==> config.mk <==
export PLATFORM = asap7
export DESIGN_NAME = instruction_fetch
export DESIGN_NICKNAME = d
export VERILOG_FILES = /design/src/rtl/instruction_fetch.sv
export SDC_FILE = /design/constraint.sdc
export NUM_CORES = 1
export LEC_CHECK = 0
export BUFFER_PORTS_ARGS = -buffer_cell BUFx2_ASAP7_75t_R
export CORE_MARGIN = 1
export CORE_UTILIZATION = 55
export CORNER = WC
export DETAILED_ROUTE_END_ITERATION = 6
export PLACE_DENSITY = 0.78
export RECOVER_POWER = 25
export SYNTH_ARGS = -nofsm -noshare
export SYNTH_HDL_FRONTEND = slang
export SYNTH_SLANG_ARGS = --single-unit
==> constraint.sdc <==
# times in ps, capacitances in fF
create_clock -name clk -period 575 [get_ports clk]
set_input_delay 57.5 -clock clk [delete_from_list [all_inputs] [get_ports clk]]
set_output_delay 57.5 -clock clk [all_outputs]
set_load 5 [all_outputs]
==> src/rtl/instruction_fetch.sv <==
// instruction_fetch: small instruction memory with a two-entry prefetch FIFO,
// a registered read port, a branch/jump redirect and a valid/ready
// instruction output.
// Optional feature macro: IFETCH_BOUNDS_CHECK_EN. When it is defined, an
// out-of-range fetch raises a sticky fault and out-of-range loads are dropped.
// Otherwise the word index wraps modulo DEPTH.
module instruction_fetch #(
    parameter int DATA_WIDTH = 32,
    parameter int ADDR_WIDTH = 32,
    parameter int DEPTH      = 16,
    parameter logic [ADDR_WIDTH-1:0] RESET_PC = '0
) (
    input  logic                  clk,
    input  logic                  rst_n,
    input  logic                  enable,
    input  logic                  load_en,
    input  logic [ADDR_WIDTH-1:0] load_addr,
    input  logic [DATA_WIDTH-1:0] load_data,
    input  logic                  redirect_valid,
    input  logic [ADDR_WIDTH-1:0] redirect_pc,
    output logic                  instr_valid,
    input  logic                  instr_ready,
    output logic [DATA_WIDTH-1:0] instr_data,
    output logic [ADDR_WIDTH-1:0] instr_pc,
    output logic                  fault
);

    localparam int IDX_W  = $clog2(DEPTH);
    localparam int FULL_W = ADDR_WIDTH - 2;

    typedef enum logic [1:0] {
        IDLE,
        FETCH,
        FAULT
    } state_t;

    state_t state;
    state_t state_next;

    logic [ADDR_WIDTH-1:0] pc;
    logic [DATA_WIDTH-1:0] mem [DEPTH];

    // The read in flight. Its data and address become valid one edge after the issue.
    logic                  rd_pending;
    logic [DATA_WIDTH-1:0] rd_data;
    logic [ADDR_WIDTH-1:0] rd_pc;

    // Two-entry output FIFO.
    logic [DATA_WIDTH-1:0] fifo_data [2];
    logic [ADDR_WIDTH-1:0] fifo_pc [2];
    logic                  wr_ptr;
    logic                  rd_ptr;
    logic [1:0]            count;

    logic [ADDR_WIDTH-1:0] redirect_aligned;
    logic [ADDR_WIDTH-1:0] issue_pc;
    logic [FULL_W-1:0]     issue_full_idx;
    logic [FULL_W-1:0]     load_full_idx;
    logic [IDX_W-1:0]      issue_idx;
    logic [IDX_W-1:0]      load_idx;
    logic                  pop;
    logic                  push;
    logic [2:0]            occupancy;
    logic                  want_issue;
    logic                  issue;
    logic                  fault_hit;
    logic                  load_ok;
    logic                  unused_bits;

    // Issue decision: the read that starts this cycle and the address it uses.
    // A redirect bypasses its target straight into the issue, so the first
    // redirected word arrives two cycles later. A same-cycle pop frees one slot.
    always_comb begin
        redirect_aligned = {redirect_pc[ADDR_WIDTH-1:2], 2'b00};
        issue_pc         = redirect_valid ? redirect_aligned : pc;
        issue_full_idx   = issue_pc[ADDR_WIDTH-1:2];
        load_full_idx    = load_addr[ADDR_WIDTH-1:2];
        issue_idx        = issue_full_idx[IDX_W-1:0];
        load_idx         = load_full_idx[IDX_W-1:0];
        pop              = (count != 2'd0) && instr_ready && !redirect_valid;
        push             = rd_pending && !redirect_valid;
        occupancy        = {1'b0, count} + {2'b00, rd_pending} - {2'b00, pop};
        want_issue       = enable && (state != FAULT) &&
                           (redirect_valid || (occupancy < 3'd2));
`ifdef IFETCH_BOUNDS_CHECK_EN
        issue            = want_issue && (issue_full_idx < FULL_W'(DEPTH));
        fault_hit        = want_issue && (issue_full_idx >= FULL_W'(DEPTH));
        load_ok          = load_full_idx < FULL_W'(DEPTH);
`else
        issue            = want_issue;
        fault_hit        = 1'b0;
        load_ok          = 1'b1;
`endif
    end

    // Next-state logic. An out-of-range issue attempt locks the block in FAULT until reset.
    always_comb begin
        state_next = state;
        case (state)
            IDLE: begin
                if (fault_hit) begin
                    state_next = FAULT;
                end else if (enable) begin
                    state_next = FETCH;
                end
            end
            FETCH: begin
                if (fault_hit) begin
                    state_next = FAULT;
                end else if (!enable) begin
                    state_next = IDLE;
                end
            end
            FAULT: state_next = FAULT;
            default: state_next = IDLE;
        endcase
    end

    // State register.
    always_ff @(posedge clk or negedge rst_n) begin
        if (!rst_n) begin
            state <= IDLE;
        end else begin
            state <= state_next;
        end
    end

    // Program memory with a registered read port. Reset does not touch it.
    // A load and a read of the same word in one cycle return the old word.
    always_ff @(posedge clk) begin
        if (load_en && load_ok) begin
            mem[load_idx] <= load_data;
        end
        if (issue) begin
            rd_data <= mem[issue_idx];
            rd_pc   <= issue_pc;
        end
    end

    // PC and in-flight tracking. A redirect replaces any older read with the new one.
    always_ff @(posedge clk or negedge rst_n) begin
        if (!rst_n) begin
            pc         <= RESET_PC;
            rd_pending <= 1'b0;
        end else begin
            rd_pending <= issue;
            if (issue) begin
                pc <= issue_pc + ADDR_WIDTH'(4);
            end else if (redirect_valid) begin
                pc <= redirect_aligned;
            end
        end
    end

    // Output FIFO. A redirect flushes it and drops the read that would have landed.
    always_ff @(posedge clk or negedge rst_n) begin
        if (!rst_n) begin
            wr_ptr       <= 1'b0;
            rd_ptr       <= 1'b0;
            count        <= 2'd0;
            fifo_data[0] <= '0;
            fifo_data[1] <= '0;
            fifo_pc[0]   <= '0;
            fifo_pc[1]   <= '0;
        end else if (redirect_valid) begin
            wr_ptr <= 1'b0;
            rd_ptr <= 1'b0;
            count  <= 2'd0;
        end else begin
            if (push) begin
                fifo_data[wr_ptr] <= rd_data;
                fifo_pc[wr_ptr]   <= rd_pc;
                wr_ptr            <= ~wr_ptr;
            end
            if (pop) begin
                rd_ptr <= ~rd_ptr;
            end
            count <= count + {1'b0, push} - {1'b0, pop};
        end
    end

    assign instr_valid = (count != 2'd0);
    assign instr_data  = instr_valid ? fifo_data[rd_ptr] : '0;
    assign instr_pc    = instr_valid ? fifo_pc[rd_ptr] : '0;

`ifdef IFETCH_BOUNDS_CHECK_EN
    assign fault = (state == FAULT);
`else
    assign fault = 1'b0;
`endif

    // The block ignores the byte-offset bits and, when wrapping, the upper index bits.
    assign unused_bits = ^{load_addr[1:0], redirect_pc[1:0], issue_full_idx, load_full_idx};

endmodule

After elaboration in Yosys (flattened, before gate mapping)
Memory sizes are Yosys's and may differ from the RTL's. A register that Yosys moved wholly into a read port is not among the register bits. Index checks and enable logic that the tools add are counted. W data, S select, Z words.

Bits in writable memories: 512. Output and inout port bits: 66. Register bits after elaboration: 199. Memories kept: 1.

$add $sub $neg: 5. Reduce and logical (&&, ||, !) cells: 14. Equal/unequal tests: 5. $lt $le $gt $ge: 4. Bitwise operators: 5. Muxes and demuxes: 24.

Memory list: mem (words 16, bits a word 32, read ports 1, clocked after Yosys merged registers in 1, wr ports 1, line 41) `logic [DATA_WIDTH-1:0] mem [DEPTH];`.

Operators with widths (number): $mux W32 (11); $bwmux W64 (2); $add A32 B3 Y32 const B (1); $demux W32 S1 (1); $logic_and A1 B1 Y1 (6); $mux W1 (6); $mux W2 (3); $ne A2 B2 Y1 const B (3); $pmux W2 S3 (1); $reduce_bool A2 Y1 (3); $ge A2 B2 Y1 const B (2); $not A1 Y2 (2); $reduce_and A2 Y1 (2); $add A2 B1 Y3 (1); $lt A3 B2 Y1 const B (1); $not A1 Y1 (3); $sub A3 B1 Y3 (1); $add A2 B1 Y2 (1); $eq A2 B1 Y1 const B (1); $eq A2 B2 Y1 const B (1); $logic_not A2 Y1 (1); $lt A2 B1 Y1 const B (1); $sub A2 B1 Y2 (1); $logic_not A1 Y1 (1); $logic_or A1 B1 Y1 (1).

Logic depth before layout (Yosys ltp)
Gate-level depths: netlist of run 1.

Depth after elaboration: 8. Mapped depth: 10. Mapped depth without buffers: 7.

Worst setup path before layout of run 1
No wires, ideal clock.

Kind: register to register. From: register count[0]. To: register pc[14]. Buffers on the path: 1. Data required time: 540.8 ps. Arrival time: 436.5 ps. Period minus slack after synthesis: 470.8 ps. Stages on the path, launching flop included: 9. Slack: 104.2 ps. Library setup time: 34.2 ps. Cell sequence: DFFASRHQNx1 > OA21x2 > OA21x2 > OAI21x1 > INVx2 > AND3x4 > BUFx4f > AND3x1 > XOR2x2.

Cells in the longest elaborated chain, start to end: 8. Elaborated cells on any way between the ends: 9. Those cells by class: add/sub (2); order compare (1); mux (1); reduce/logical (5).

RTL lines: start: declaration (line 53) `logic [1:0] count;`; start signal: assignment (line 178) `count <= count + {1'b0, push} - {1'b0, pop};`; branches (longest 3 deep; another with $add A2 B1 Y3); $sub A3 B1 Y3 (*) (line 82) `occupancy = {1'b0, count} + {2'b00, rd_pending} - {2'b00, pop};`; $lt A3 B2 Y1 (*) (line 84) `(redirect_valid || (occupancy < 3'd2));`; $logic_or A1 B1 Y1 (*) (line 84); $logic_and A1 B1 Y1 (*) (line 83) `want_issue = enable && (state != FAULT) &&`; $mux W32 (*) (line 147) `if (issue) begin`; end signal: assignment (line 148) `pc <= issue_pc + ADDR_WIDTH'(4);`; end signal: assignment (line 150) `pc <= redirect_aligned;`; end: declaration (line 40) `logic [ADDR_WIDTH-1:0] pc;`.

Every way passes the cells marked *. A chain may end at the register's enable or synchronous reset.

Worst setup path after layout of run 1
From: register rd_ptr. To: output port instr_data[13].

Cells in the longest elaborated chain, start to end: 5.

RTL lines: start: declaration (line 52) `logic rd_ptr;`; start signal: assignment (line 176) `rd_ptr <= ~rd_ptr;`; $not A1 Y2 (not written as such) (line 183) `assign instr_data = instr_valid ? fifo_data[rd_ptr] : '0;`; $mux W32 (not written as such) (3 in series) (line 183); $mux W32 (line 183); end: declaration (line 23) `output logic [DATA_WIDTH-1:0] instr_data,`.

No other way between the ends. The select of a mux whose other input is x is not followed.

==> run_results.csv, run 1 <==
group,metric,value,unit
critical_path,critPathKind,"reg2out",
synthesis,yosys_warnings,1,
finish,area_delta_synth_final,5.471,%
drt,drt_iter0_markers,1142,
critical_path,cp-start-kind,"flop",
drt,routedWlPerCell,2.560,um
cts,clock-sinks,743,
global_routing,overflow,0,
cts,h-tree-depth,2,
sta,max_freq,1828,MHz
synthesis,async_flop_share,0.2248,
sta,fin_worst_skew,14.03,ps
cts,clk-insertion-delay-late,138,ps
die,core_area,901.4,um^2
synthesis,synth_ff_type,"DFFHQNx1",
cts,numCtsBuffers,40,
global_routing,use_m4,0.02465,
sta,min_period,547.2,ps
sta,setup_viol,0,
global_routing,track_usage,0.1181,
drt,dr_wl_m3,5.074,mm
global_routing,use_m2,0.2931,
finish,nets,3873,
pwr,clkPwrFrac,0.231,
outcome,status,"finished, violations left",
place,place.gp.congestion,0.5616,
drt,wirelength,10.44,mm
sta,post-route-period-util,0.9516,
die,die_w,32.15,um
job,maxCapViolCount,0,
sta,slew_headroom,-0.5759,
synthesis,synth_seq_cells,743,
pwr,p_leak,5417,nW
drt,dr.pass1.iters,4,
critical_path,cp.required,518,ps
global_routing,use_m3,0.2397,
pwr,p_int,2.734,mW
pwr,switchingPower,1.084,mW
global_routing,grt_pass1_wl,15.93,mm
cts,ctsRootBufferMaster,"BUFx8",
drt,m2_length,3.837,mm
drt,post-route-drc-count,0,
pwr,p_sw_frac,0.2836,
pwr,seqPwrFrac,0.499,
die,rows,111,
synthesis,synth_cell_types,40,
drt,via_count,33260,
pwr,peakVddDrop,3.089,mV
synthesis,synth_area_per_cell,0.1361,um^2
die,start_util,0.5546,
cts,clockBufferDepth,3,
outcome,violations,"slew limit",
sta,hold_viol,0,
drt,wl_m4,1.300,mm
synthesis,ys_seq_area_frac,0.4626,
pwr,combPwrFrac,0.269,
finish,layout-drive-gt1-share,0.1766,
place,place_hpwl,6.488,mm
cts,clkTransAtPathRegs,28,ps
die,dieArea,0.001034,mm^2
critical_path,crit_arrival,490,ps
global_routing,grt-busiest-layer,"M2",
drt,vias_per_cell,8.156,
cts,cts_tree,"done",
critical_path,endpoint_kind,"primary output",
drt,postRouteAntennaNets,0,
pwr,p_per_area,7251,mW/mm^2
place,port_buffers,136,
finish,n_antenna_cell,0,
sta,holdWs,5.889,ps
global_routing,grt_pass1_vias,29060,
sta,fin_setup_tns,0,ps
sta,slew_viol_final,189,
synthesis,netlist_area,499.9,um^2
sta,rsz0062_at_grt,"no",
die,die_h,32.15,um
worst_hold_path,hp-class,"in2reg",
sta,worst_pin_slew,504.3,ps
synthesis,synthCells,3673,
critical_path,cp_max_fo,70,
die,ioPinCount,168,
global_routing,grt_max_degree,73,
==> synth_stat cells, drive strengths merged (3+ instances only) <==
master	instances	area, um^2
OAI21	11	1.283
XNOR2	16	2.610
OR3	3	0.2624
AND3	340	29.98
AOI21	76	8.865
OAI22	64	9.331
XOR2	16	2.639
BUF	422	31.30
AND2	32	2.799
NOR2	544	47.59
DFFASRHQN	167	63.31
OR2	6	0.6124
AND5	11	1.283
OA21	151	15.41
AND4	13	1.327
OA211	70	8.165
AO32	4	0.4666
NAND2	170	14.93
AO221	128	18.66
AO21	759	66.40
DFFHQN	576	168.0
INV	86	3.791
==> sequential cells by signal, indices dropped and copies added (netlist names), 2 cells and up <==
name and count:
fifo_pc 64, count 2, state 2, mem 512, pc 32, rd_data 32, rd_pc 32, fifo_data 64
==> final timing paths <==
| check | from | slack, ps | to | cells past startpoint |
|---|---|---|---|---|
| worst max register to register | count[0]$_DFF_PN0_ | 35 | pc[8]$_DFF_PN0_ | 8 |
| max in group asynchronous | rst_n | 328 | fifo_data[13]$_DFFE_PN0P_ | 5 |
| min in group asynchronous | rst_n | 94 | fifo_data[39]$_DFFE_PN0P_ | 5 |
| worst max-delay path | rd_ptr$_DFFE_PN0P_ | 28 | instr_data[13] | 4 |
| worst min-delay path | redirect_pc[18] | 6 | pc[18]$_DFF_PN0_ | 4 |
| worst min register to register | pc[1]$_DFF_PN0_ | 80 | pc[1]$_DFF_PN0_ | 1 |
==> metrics by stage <==
step	worst slack (ps)	std cells	instance area [um^2]	utilization	power [mW]
detailed placement	42.61	3931	504.8	0.5600	2.956
floorplan	104.3	3839	507.2	-	2.828
global placement	49.12	3931	504.8	0.5600	2.943
finish	27.84	4078	527.3	0.5849	3.823
global route	7.438	4078	527.3	0.5849	3.930
CTS	12.74	4077	527.7	0.5853	3.824
==> repair_timing <==
item                                   CTS  global route
endpoints found under the hold margin  627             1
hold buffers                            75             1
setup endpoints to repair               38            41
setup buffers                            0             0
==> placed cells by master, fill, tap and decap left out, drive strengths merged, types with 96 or more instances in the layout <==
cell,instances
OA21,151
AND3,340
INV,96
DFFASRHQN,167
TIEHI,167
AO21,759
BUF,373
DFFHQN,576
NAND2,170
AO221,128
NOR2,544
==> metal layers <==
metal	vias up	part of all wire
M4	176	0.12
M5	0	0.022
M3	2228	0.49
M6	0	0
M1	12630	-
M7	-	0
M2	18230	0.37
==> critical path: stages, from the launching register on <==
cell and delay (ps):
DFFASRHQNx1 94, BUFx6f 70, NAND2x1 27, OA211x2 67, BUFx2 45
==> cell type report <==
cell class              count  area, um^2
fillers                  4482       374.2
clock inverters            10      0.7873
inverters                  86       3.864
multi-input cells        2420       233.5
tie cells                 168       7.348
repair buffers            312       25.94
flip-flops and latches    743       231.3
well taps                 278       8.106
clock buffers              61       16.49
==> logic make-up after synthesis <==
| logic type | after synthesis | share of synthesized area |
|---|---|---|
| compound gates | 1266 | 0.2581 |
| simple gates | 1122 | 0.1984 |
| flops | 743 | 0.4626 |
| buf+inv | 508 | 0.07020 |
| xor+xnor | 32 | 0.01050 |
| other cells | 2 | 0.0001750 |
==> power by group through the flow <==
stage / clock [mW] / sequential (mW) / combinational [mW]
after detailed placement: 0 / 1.94 / 1.01
after global placement: 0 / 1.94 / 1.00
after floorplan: 0 / 1.90 / 0.925
after CTS: 0.888 / 1.91 / 1.03
after global routing: 0.923 / 1.93 / 1.08
final: 0.885 / 1.91 / 1.03
(Power assumes the default switching activity.)
==> run 2, diff against run 1 <==
--- a/config.mk
+++ b/config.mk
@@ -7,10 +7,10 @@
 export LEC_CHECK = 0
 export BUFFER_PORTS_ARGS = -buffer_cell BUFx2_ASAP7_75t_R
 export CORE_MARGIN = 1
-export CORE_UTILIZATION = 55
+export CORE_UTILIZATION = 38
 export CORNER = WC
 export DETAILED_ROUTE_END_ITERATION = 6
-export PLACE_DENSITY = 0.78
+export PLACE_DENSITY = 0.59
 export RECOVER_POWER = 25
 export SYNTH_ARGS = -nofsm -noshare
 export SYNTH_HDL_FRONTEND = slang
==> constraint.sdc (replaced) <==
# times in ps, capacitances in fF
create_clock -name clk -period 575 [get_ports clk]
set_input_delay 28.75 -clock clk [delete_from_list [all_inputs] [get_ports clk]]
set_output_delay 28.75 -clock clk [all_outputs]
set_load 5 [all_outputs]
==> run 2 against run 1 <==
- the flow still finishes with violations (slew limit)
- first-iteration DRC count down 30%
- clock skew up 5.4 ps
- global-route usage down 2.9 points
- utilization down 17 points
- critical endpoint is now pc[8]$_DFF_PN0_
==> run_results.csv, run 2 (synthesis gave the netlist of run 1 again) <==
group,metric,value,unit
finish,n_antenna_cell,0,
critical_path,critPathKind,"reg2reg",
place,place.gp.congestion,0.5503,
drt,drt_iter0_markers,795,
die,die_h,38.27,um
drt,dr.pass1.iters,4,
critical_path,cp_max_fo,33,
drt,postRouteAntennaNets,0,
global_routing,overflow,0,
finish,area_delta_synth_final,8.752,%
die,rows,134,
global_routing,use_m4,0.01640,
finish,nFillCells,6431,
job,maxCapViolCount,0,
finish,largest-register,"mem",
place,port_buffers,136,
drt,wirelength,11.16,mm
place,place_hpwl,6.858,mm
sta,setup_viol,0,
finish,top_regs,"mem: 512 flops, fifo_data: 64 flops, fifo_pc: 64 flops",
worst_hold_path,hp-class,"in2reg",
critical_path,cp-start-kind,"flop",
global_routing,grt_pass1_vias,29600,
die,ioPinCount,168,
cts,cts_tree,"done",
place,post-place-ws,34.12,ps
global_routing,grt_max_degree,79,
pwr,peakVddDrop,2.477,mV
sta,fin_worst_skew,19.48,ps
drt,routedWlPerCell,2.585,um
global_routing,track_usage,0.08903,
cts,clock-sinks,743,
finish,layout-drive-gt1-share,0.2142,
sta,max_freq,1816,MHz
sta,worst_pin_slew,412.7,ps
global_routing,grt-busiest-layer,"M2",
sta,post-route-period-util,0.9575,
critical_path,cp.required,692,ps
die,start_util,0.3814,
cts,clockBufferDepth,3,
critical_path,endpoint_kind,"flop",
outcome,status,"finished, violations left",
drt,post-route-drc-count,0,
cts,ctsRootBufferMaster,"BUFx8",
die,die_w,38.27,um
finish,final_common_cell,"AO21x1",
critical_path,crit_arrival,668,ps
sta,hold_viol,0,
global_routing,grt_pass1_wl,16.82,mm
finish,largest_reg_flops,512,
sta,rsz0062_at_grt,"yes",
sta,slew_headroom,-0.2896,
finish,nets,4051,
drt,via_count,33380,
finish,layout_common_cells,"AO21x1 (759), DFFHQNx1 (576), NOR2x1 (544), BUFx2 (419), AND3x1 (338)",
sta,setup_slack,24.46,ps
global_routing,use_m3,0.1705,
die,core_area,0.001311,mm^2
global_routing,use_m2,0.2376,
cts,clkTransAtPathRegs,23,ps
sta,min_period,550.5,ps
die,dieArea,0.001465,mm^2
cts,clk-insertion-delay-late,152,ps
cts,h-tree-depth,2,
pwr,p_leak,5638,nW
drt,vias_per_cell,7.728,
cts,numCtsBuffers,44,
outcome,violations,"slew limit",
sta,slew_viol_final,170,
pwr,p_per_area,7150,mW/mm^2
finish,final_util,0.4147,
[run 2: final timing paths]
kind / start / endpoint / slack [ps] / cells past startpoint
min in group asynchronous: rst_n / pc[15]$_DFF_PN0_ / 68 / 5
min: redirect_pc[5] / pc[6]$_DFF_PN0_ / 12 / 6
max in group asynchronous: rst_n / fifo_pc[48]$_DFFE_PN0P_ / 363 / 6
max: count[0]$_DFF_PN0_ / pc[8]$_DFF_PN0_ / 24 / 9
min reg2reg: pc[1]$_DFF_PN0_ / pc[1]$_DFF_PN0_ / 78 / 1
max reg2reg: count[0]$_DFF_PN0_ / pc[8]$_DFF_PN0_ / 24 / 9
[run 2: power by group]
group / total (mW) / internal (mW) / switching [mW]
registers: 1.90 / 1.68 / 0.212
logic: 1.06 / 0.593 / 0.466
clock network: 0.928 / 0.498 / 0.430
total: 3.89 / 2.77 / 1.11
[run 2: cell type report]
cell class | instances | area (um^2) | share of cell area
Clock inverter | 9 | 1.618 | 0.002977
Timing Repair Buffer | 486 | 38.96 | 0.07165
Sequential cell | 743 | 231.3 | 0.4254
Inverter | 86 | 3.864 | 0.007106
Tie cell | 168 | 7.348 | 0.01352
Tap cell | 336 | 9.798 | 0.01802
Clock buffer | 71 | 17.29 | 0.03180
Multi-Input combinational cell | 2420 | 233.5 | 0.4296
[run 2: repair_timing]
| item | 4_1_cts | 5_1_grt |
|---|---|---|
| endpoints found under the setup margin | 55 | 25 |
| setup buffers | 0 | 1 |
| endpoints found under the hold margin | 635 | 1 |
| hold buffers | 237 | 1 |
[run 2: layer usage]
| metal | routed length (um) | up-vias |
|---|---|---|
| M5 | 173 | 0 |
| M6 | 0 | 0 |
| M2 | 5025 | 18870 |
| M4 | 847 | 124 |
| M3 | 5117 | 1395 |
| M7 | 0 | - |
| M1 | - | 12990 |
[run 2: worst max-delay path: stages, from the launching register on]
cell         delay (ps)
DFFASRHQNx1         115
OA21x2               50
OA21x2               33
OAI21x1              28
INVx6                42
BUFx5                74
AND3x1               64
NAND2x1              19
XOR2x2               49
BUFx2                25
[run 2: metrics by stage]
stage / instances / TNS [ps] / hold slack [ps] / total power [mW] / instance area (um^2)
2_1_floorplan: 3839 / 0 / 0.5022 / 2.828 / 507.2
3_3_place_gp: 4000 / 0 / 56.08 / 2.947 / 507.4
3_5_place_dp: 4000 / 0 / 55.44 / 2.954 / 507.4
4_1_cts: 4317 / 0 / 0.2664 / 3.903 / 543.8
5_1_grt: 4319 / -0.9977 / 0.5141 / 4.015 / 543.7
6_report: 4319 / 0 / 12.21 / 3.887 / 543.7
==> run 3, diff against run 2 <==
--- a/config.mk
+++ b/config.mk
@@ -5,12 +5,10 @@
 export SDC_FILE = /design/constraint.sdc
 export NUM_CORES = 1
 export LEC_CHECK = 0
-export BUFFER_PORTS_ARGS = -buffer_cell BUFx2_ASAP7_75t_R
-export CORE_MARGIN = 1
 export CORE_UTILIZATION = 38
 export CORNER = WC
 export DETAILED_ROUTE_END_ITERATION = 6
-export PLACE_DENSITY = 0.59
+export DONT_BUFFER_PORTS = 1
 export RECOVER_POWER = 25
 export SYNTH_ARGS = -nofsm -noshare
 export SYNTH_HDL_FRONTEND = slang
==> run 3 against run 2 <==
- the flow still finishes with violations (slew limit)
- cell count fell by 0.76%
- critical path depth stayed put
- sequential power hardly changed
- setup slack got worse by 4.1 ps
- design area down 0.61%
- utilization fell by 0.25 points
- power is 0.52% lower
- clock skew is 0.67 ps lower
- largest power group unchanged
- highest routed layer unchanged
==> run_results.csv, run 3 (synthesis gave the netlist of run 1 again) <==
group,metric,value,unit
critical_path,worstPathCellList,"OA21x2 > OA21x2 > OAI21x1 > INVx6 > BUFx5 > AND3x1 > NAND2x1 > XOR2x2 > BUFx2",
sta,slew_viol_final,202,
die,start_util,0.3814,
finish,largest_reg_flops,512,
finish,final_util,0.4122,
cts,clk-insertion-delay-late,148,ps
drt,via_count,33190,
finish,layout_common_cells,"AO21x1 (759), DFFHQNx1 (576), NOR2x1 (544), BUFx2 (396), AND3x1 (338)",
critical_path,cp-start-kind,"flop",
sta,hold_viol,0,
finish,largest-register,"mem",
global_routing,track_usage,0.08845,
global_routing,overflow,0,
sta,fin_setup_tns,0,ps
sta,fin_worst_skew,18.81,ps
sta,post-route-period-util,0.9645,
finish,n_antenna_cell,0,
sta,max_freq,1803,MHz
die,rows,134,
worst_hold_path,hp-class,"in2reg",
critical_path,crit_arrival,670,ps
finish,layout-drive-gt1-share,0.2081,
pwr,p_leak,5527,nW
pwr,p_sw_frac,0.2846,
critical_path,max_stage_delay,120,ps
sta,min_period,554.6,ps
place,place_hpwl,6.649,mm
pwr,seqPwrFrac,0.491,
drt,post-route-drc-count,0,
critical_path,cp.required,691,ps
global_routing,grt_max_degree,168,
critical_path,crit_top_cell,"OA21x2",
drt,vias_per_cell,7.743,
outcome,violations,"slew limit",
critical_path,cp_max_fo,41,
drt,drt_iter0_markers,932,
place,place.gp.congestion,0.5420,
critical_path,endpoint_kind,"flop",
finish,final_common_cell,"AO21x1",
job,maxCapViolCount,0,
drt,postRouteAntennaNets,0,
sta,rsz0062_at_grt,"no",
cts,ctsRootBufferMaster,"BUFx8",
drt,routedWlPerCell,2.593,um
sta,slew_headroom,-0.3170,
sta,setup_viol,0,
pwr,switchingPower,1.100,mW
finish,nets,4022,
pwr,clkPwrFrac,0.234,
place,port_buffers,0,
cts,cts_tree,"done",
global_routing,grt_pass1_wl,16.79,mm
pwr,combPwrFrac,0.275,
cts,h-tree-depth,2,
outcome,status,"finished, violations left",
cts,clock-sinks,743,
die,dieArea,0.001465,mm^2
pwr,p_int,2.761,mW
place,post-place-ws,69.40,ps
finish,area_delta_synth_final,8.090,%
drt,dr.pass1.iters,6,
die,ioPinCount,168,
sta,setup_slack,20.40,ps
global_routing,grt_pass1_vias,29400,
finish,nFillCells,6525,
pwr,p_per_area,7156,mW/mm^2
die,die_w,38.27,um
critical_path,critPathKind,"reg2reg",
drt,wirelength,11.11,mm
die,core_area,0.001311,mm^2
die,die_h,38.27,um
cts,clkTransAtPathRegs,24,ps
cts,numCtsBuffers,43,
pwr,peakVddDrop,2.513,mV
critical_path,timing.critical_path.slowest_stage_cell,"DFFASRHQNx1",
cts,clockBufferDepth,3,
finish,top_regs,"mem: 512 flops, fifo_data: 64 flops, fifo_pc: 64 flops",
sta,worst_pin_slew,421.4,ps
-- run 3: changes by cell type in the layout (fill, tap and decap cells not counted), moves of 2 or more --
| cell | change |
|---|---|
| BUFx10 | -3 |
| BUFx3 | -3 |
| INVx1 | -2 |
| BUFx2 | -23 |
| BUFx6f | -4 |
-- run 3: worst paths after layout --
kind | cells after the start | slack, ps | to | from
min reg2reg | 1 | 77 | pc[1]$_DFF_PN0_ | pc[1]$_DFF_PN0_
max in group asynchronous | 7 | 140 | fifo_data[37]$_DFFE_PN0P_ | rst_n
max | 9 | 20 | pc[8]$_DFF_PN0_ | count[0]$_DFF_PN0_
min in group asynchronous | 6 | 79 | fifo_data[28]$_DFFE_PN0P_ | rst_n
min | 5 | 14 | pc[14]$_DFF_PN0_ | redirect_pc[14]
max reg2reg | 9 | 20 | pc[8]$_DFF_PN0_ | count[0]$_DFF_PN0_
-- run 3: routing by layer --
| metal | share of wire | track usage | wire length (um) | up-vias |
|---|---|---|---|---|
| M6 | 0 | 0 | 0 | 0 |
| M1 | - | - | - | 12920 |
| M2 | 0.44 | 0.2310 | 4890 | 18690 |
| M7 | 0 | 0 | 0 | - |
| M5 | 0.014 | 0.01026 | 154 | 0 |
| M3 | 0.46 | 0.1709 | 5096 | 1448 |
| M4 | 0.087 | 0.02031 | 971 | 120 |
-- run 3: cell type report --
cell class / count / area, um^2 / share of cell area
clock buffers: 67 / 16.87 / 0.03122
clock inverters: 8 / 1.225 / 0.002266
inverters: 86 / 3.864 / 0.007150
multi-input cells: 2420 / 233.5 / 0.4322
flip-flops and latches: 743 / 231.3 / 0.4280
well taps: 336 / 9.798 / 0.01813
tie cells: 168 / 7.348 / 0.01360
repair buffers: 458 / 36.46 / 0.06748
-- run 3: through the flow --
| stage | power (mW) | hold slack, ps | area, um^2 | instances |
|---|---|---|---|---|
| after floorplan | 2.828 | 0.5022 | 507.2 | 3839 |
| after global placement | 2.906 | 14.07 | 495.6 | 3847 |
| after detailed placement | 2.911 | 14.16 | 495.6 | 3847 |
| after CTS | 3.882 | 0.8289 | 540.3 | 4282 |
| after global routing | 3.994 | 4.040 | 540.4 | 4286 |
| final | 3.867 | 14.15 | 540.4 | 4286 |
-- run 3: worst max-delay path, delay by kind of cell, from the launching register on --
family | cells | cell delay (ps)
buffers and inverters | 3 | 140
flip-flops | 1 | 120
AO/OA/AOI/OAI | 3 | 113
AND/OR/NAND/NOR | 2 | 87
XOR/XNOR | 1 | 49
-- run 3: timing repair --
item | 4_1_cts | 5_1_grt
setup buffers | 3 | 0
setup endpoints to repair | 64 | 11
endpoints found under the hold margin | 745 | 49
hold buffers | 357 | 2
-- run 3: power groups by stage --
stage | sequential [mW] | combinational [mW] | clock (mW)
2_1_floorplan | 1.90 | 0.925 | 0
3_3_place_gp | 1.93 | 0.974 | 0
3_5_place_dp | 1.93 | 0.979 | 0
4_1_cts | 1.90 | 1.06 | 0.919
5_1_grt | 1.92 | 1.12 | 0.955
6_report | 1.90 | 1.06 | 0.906
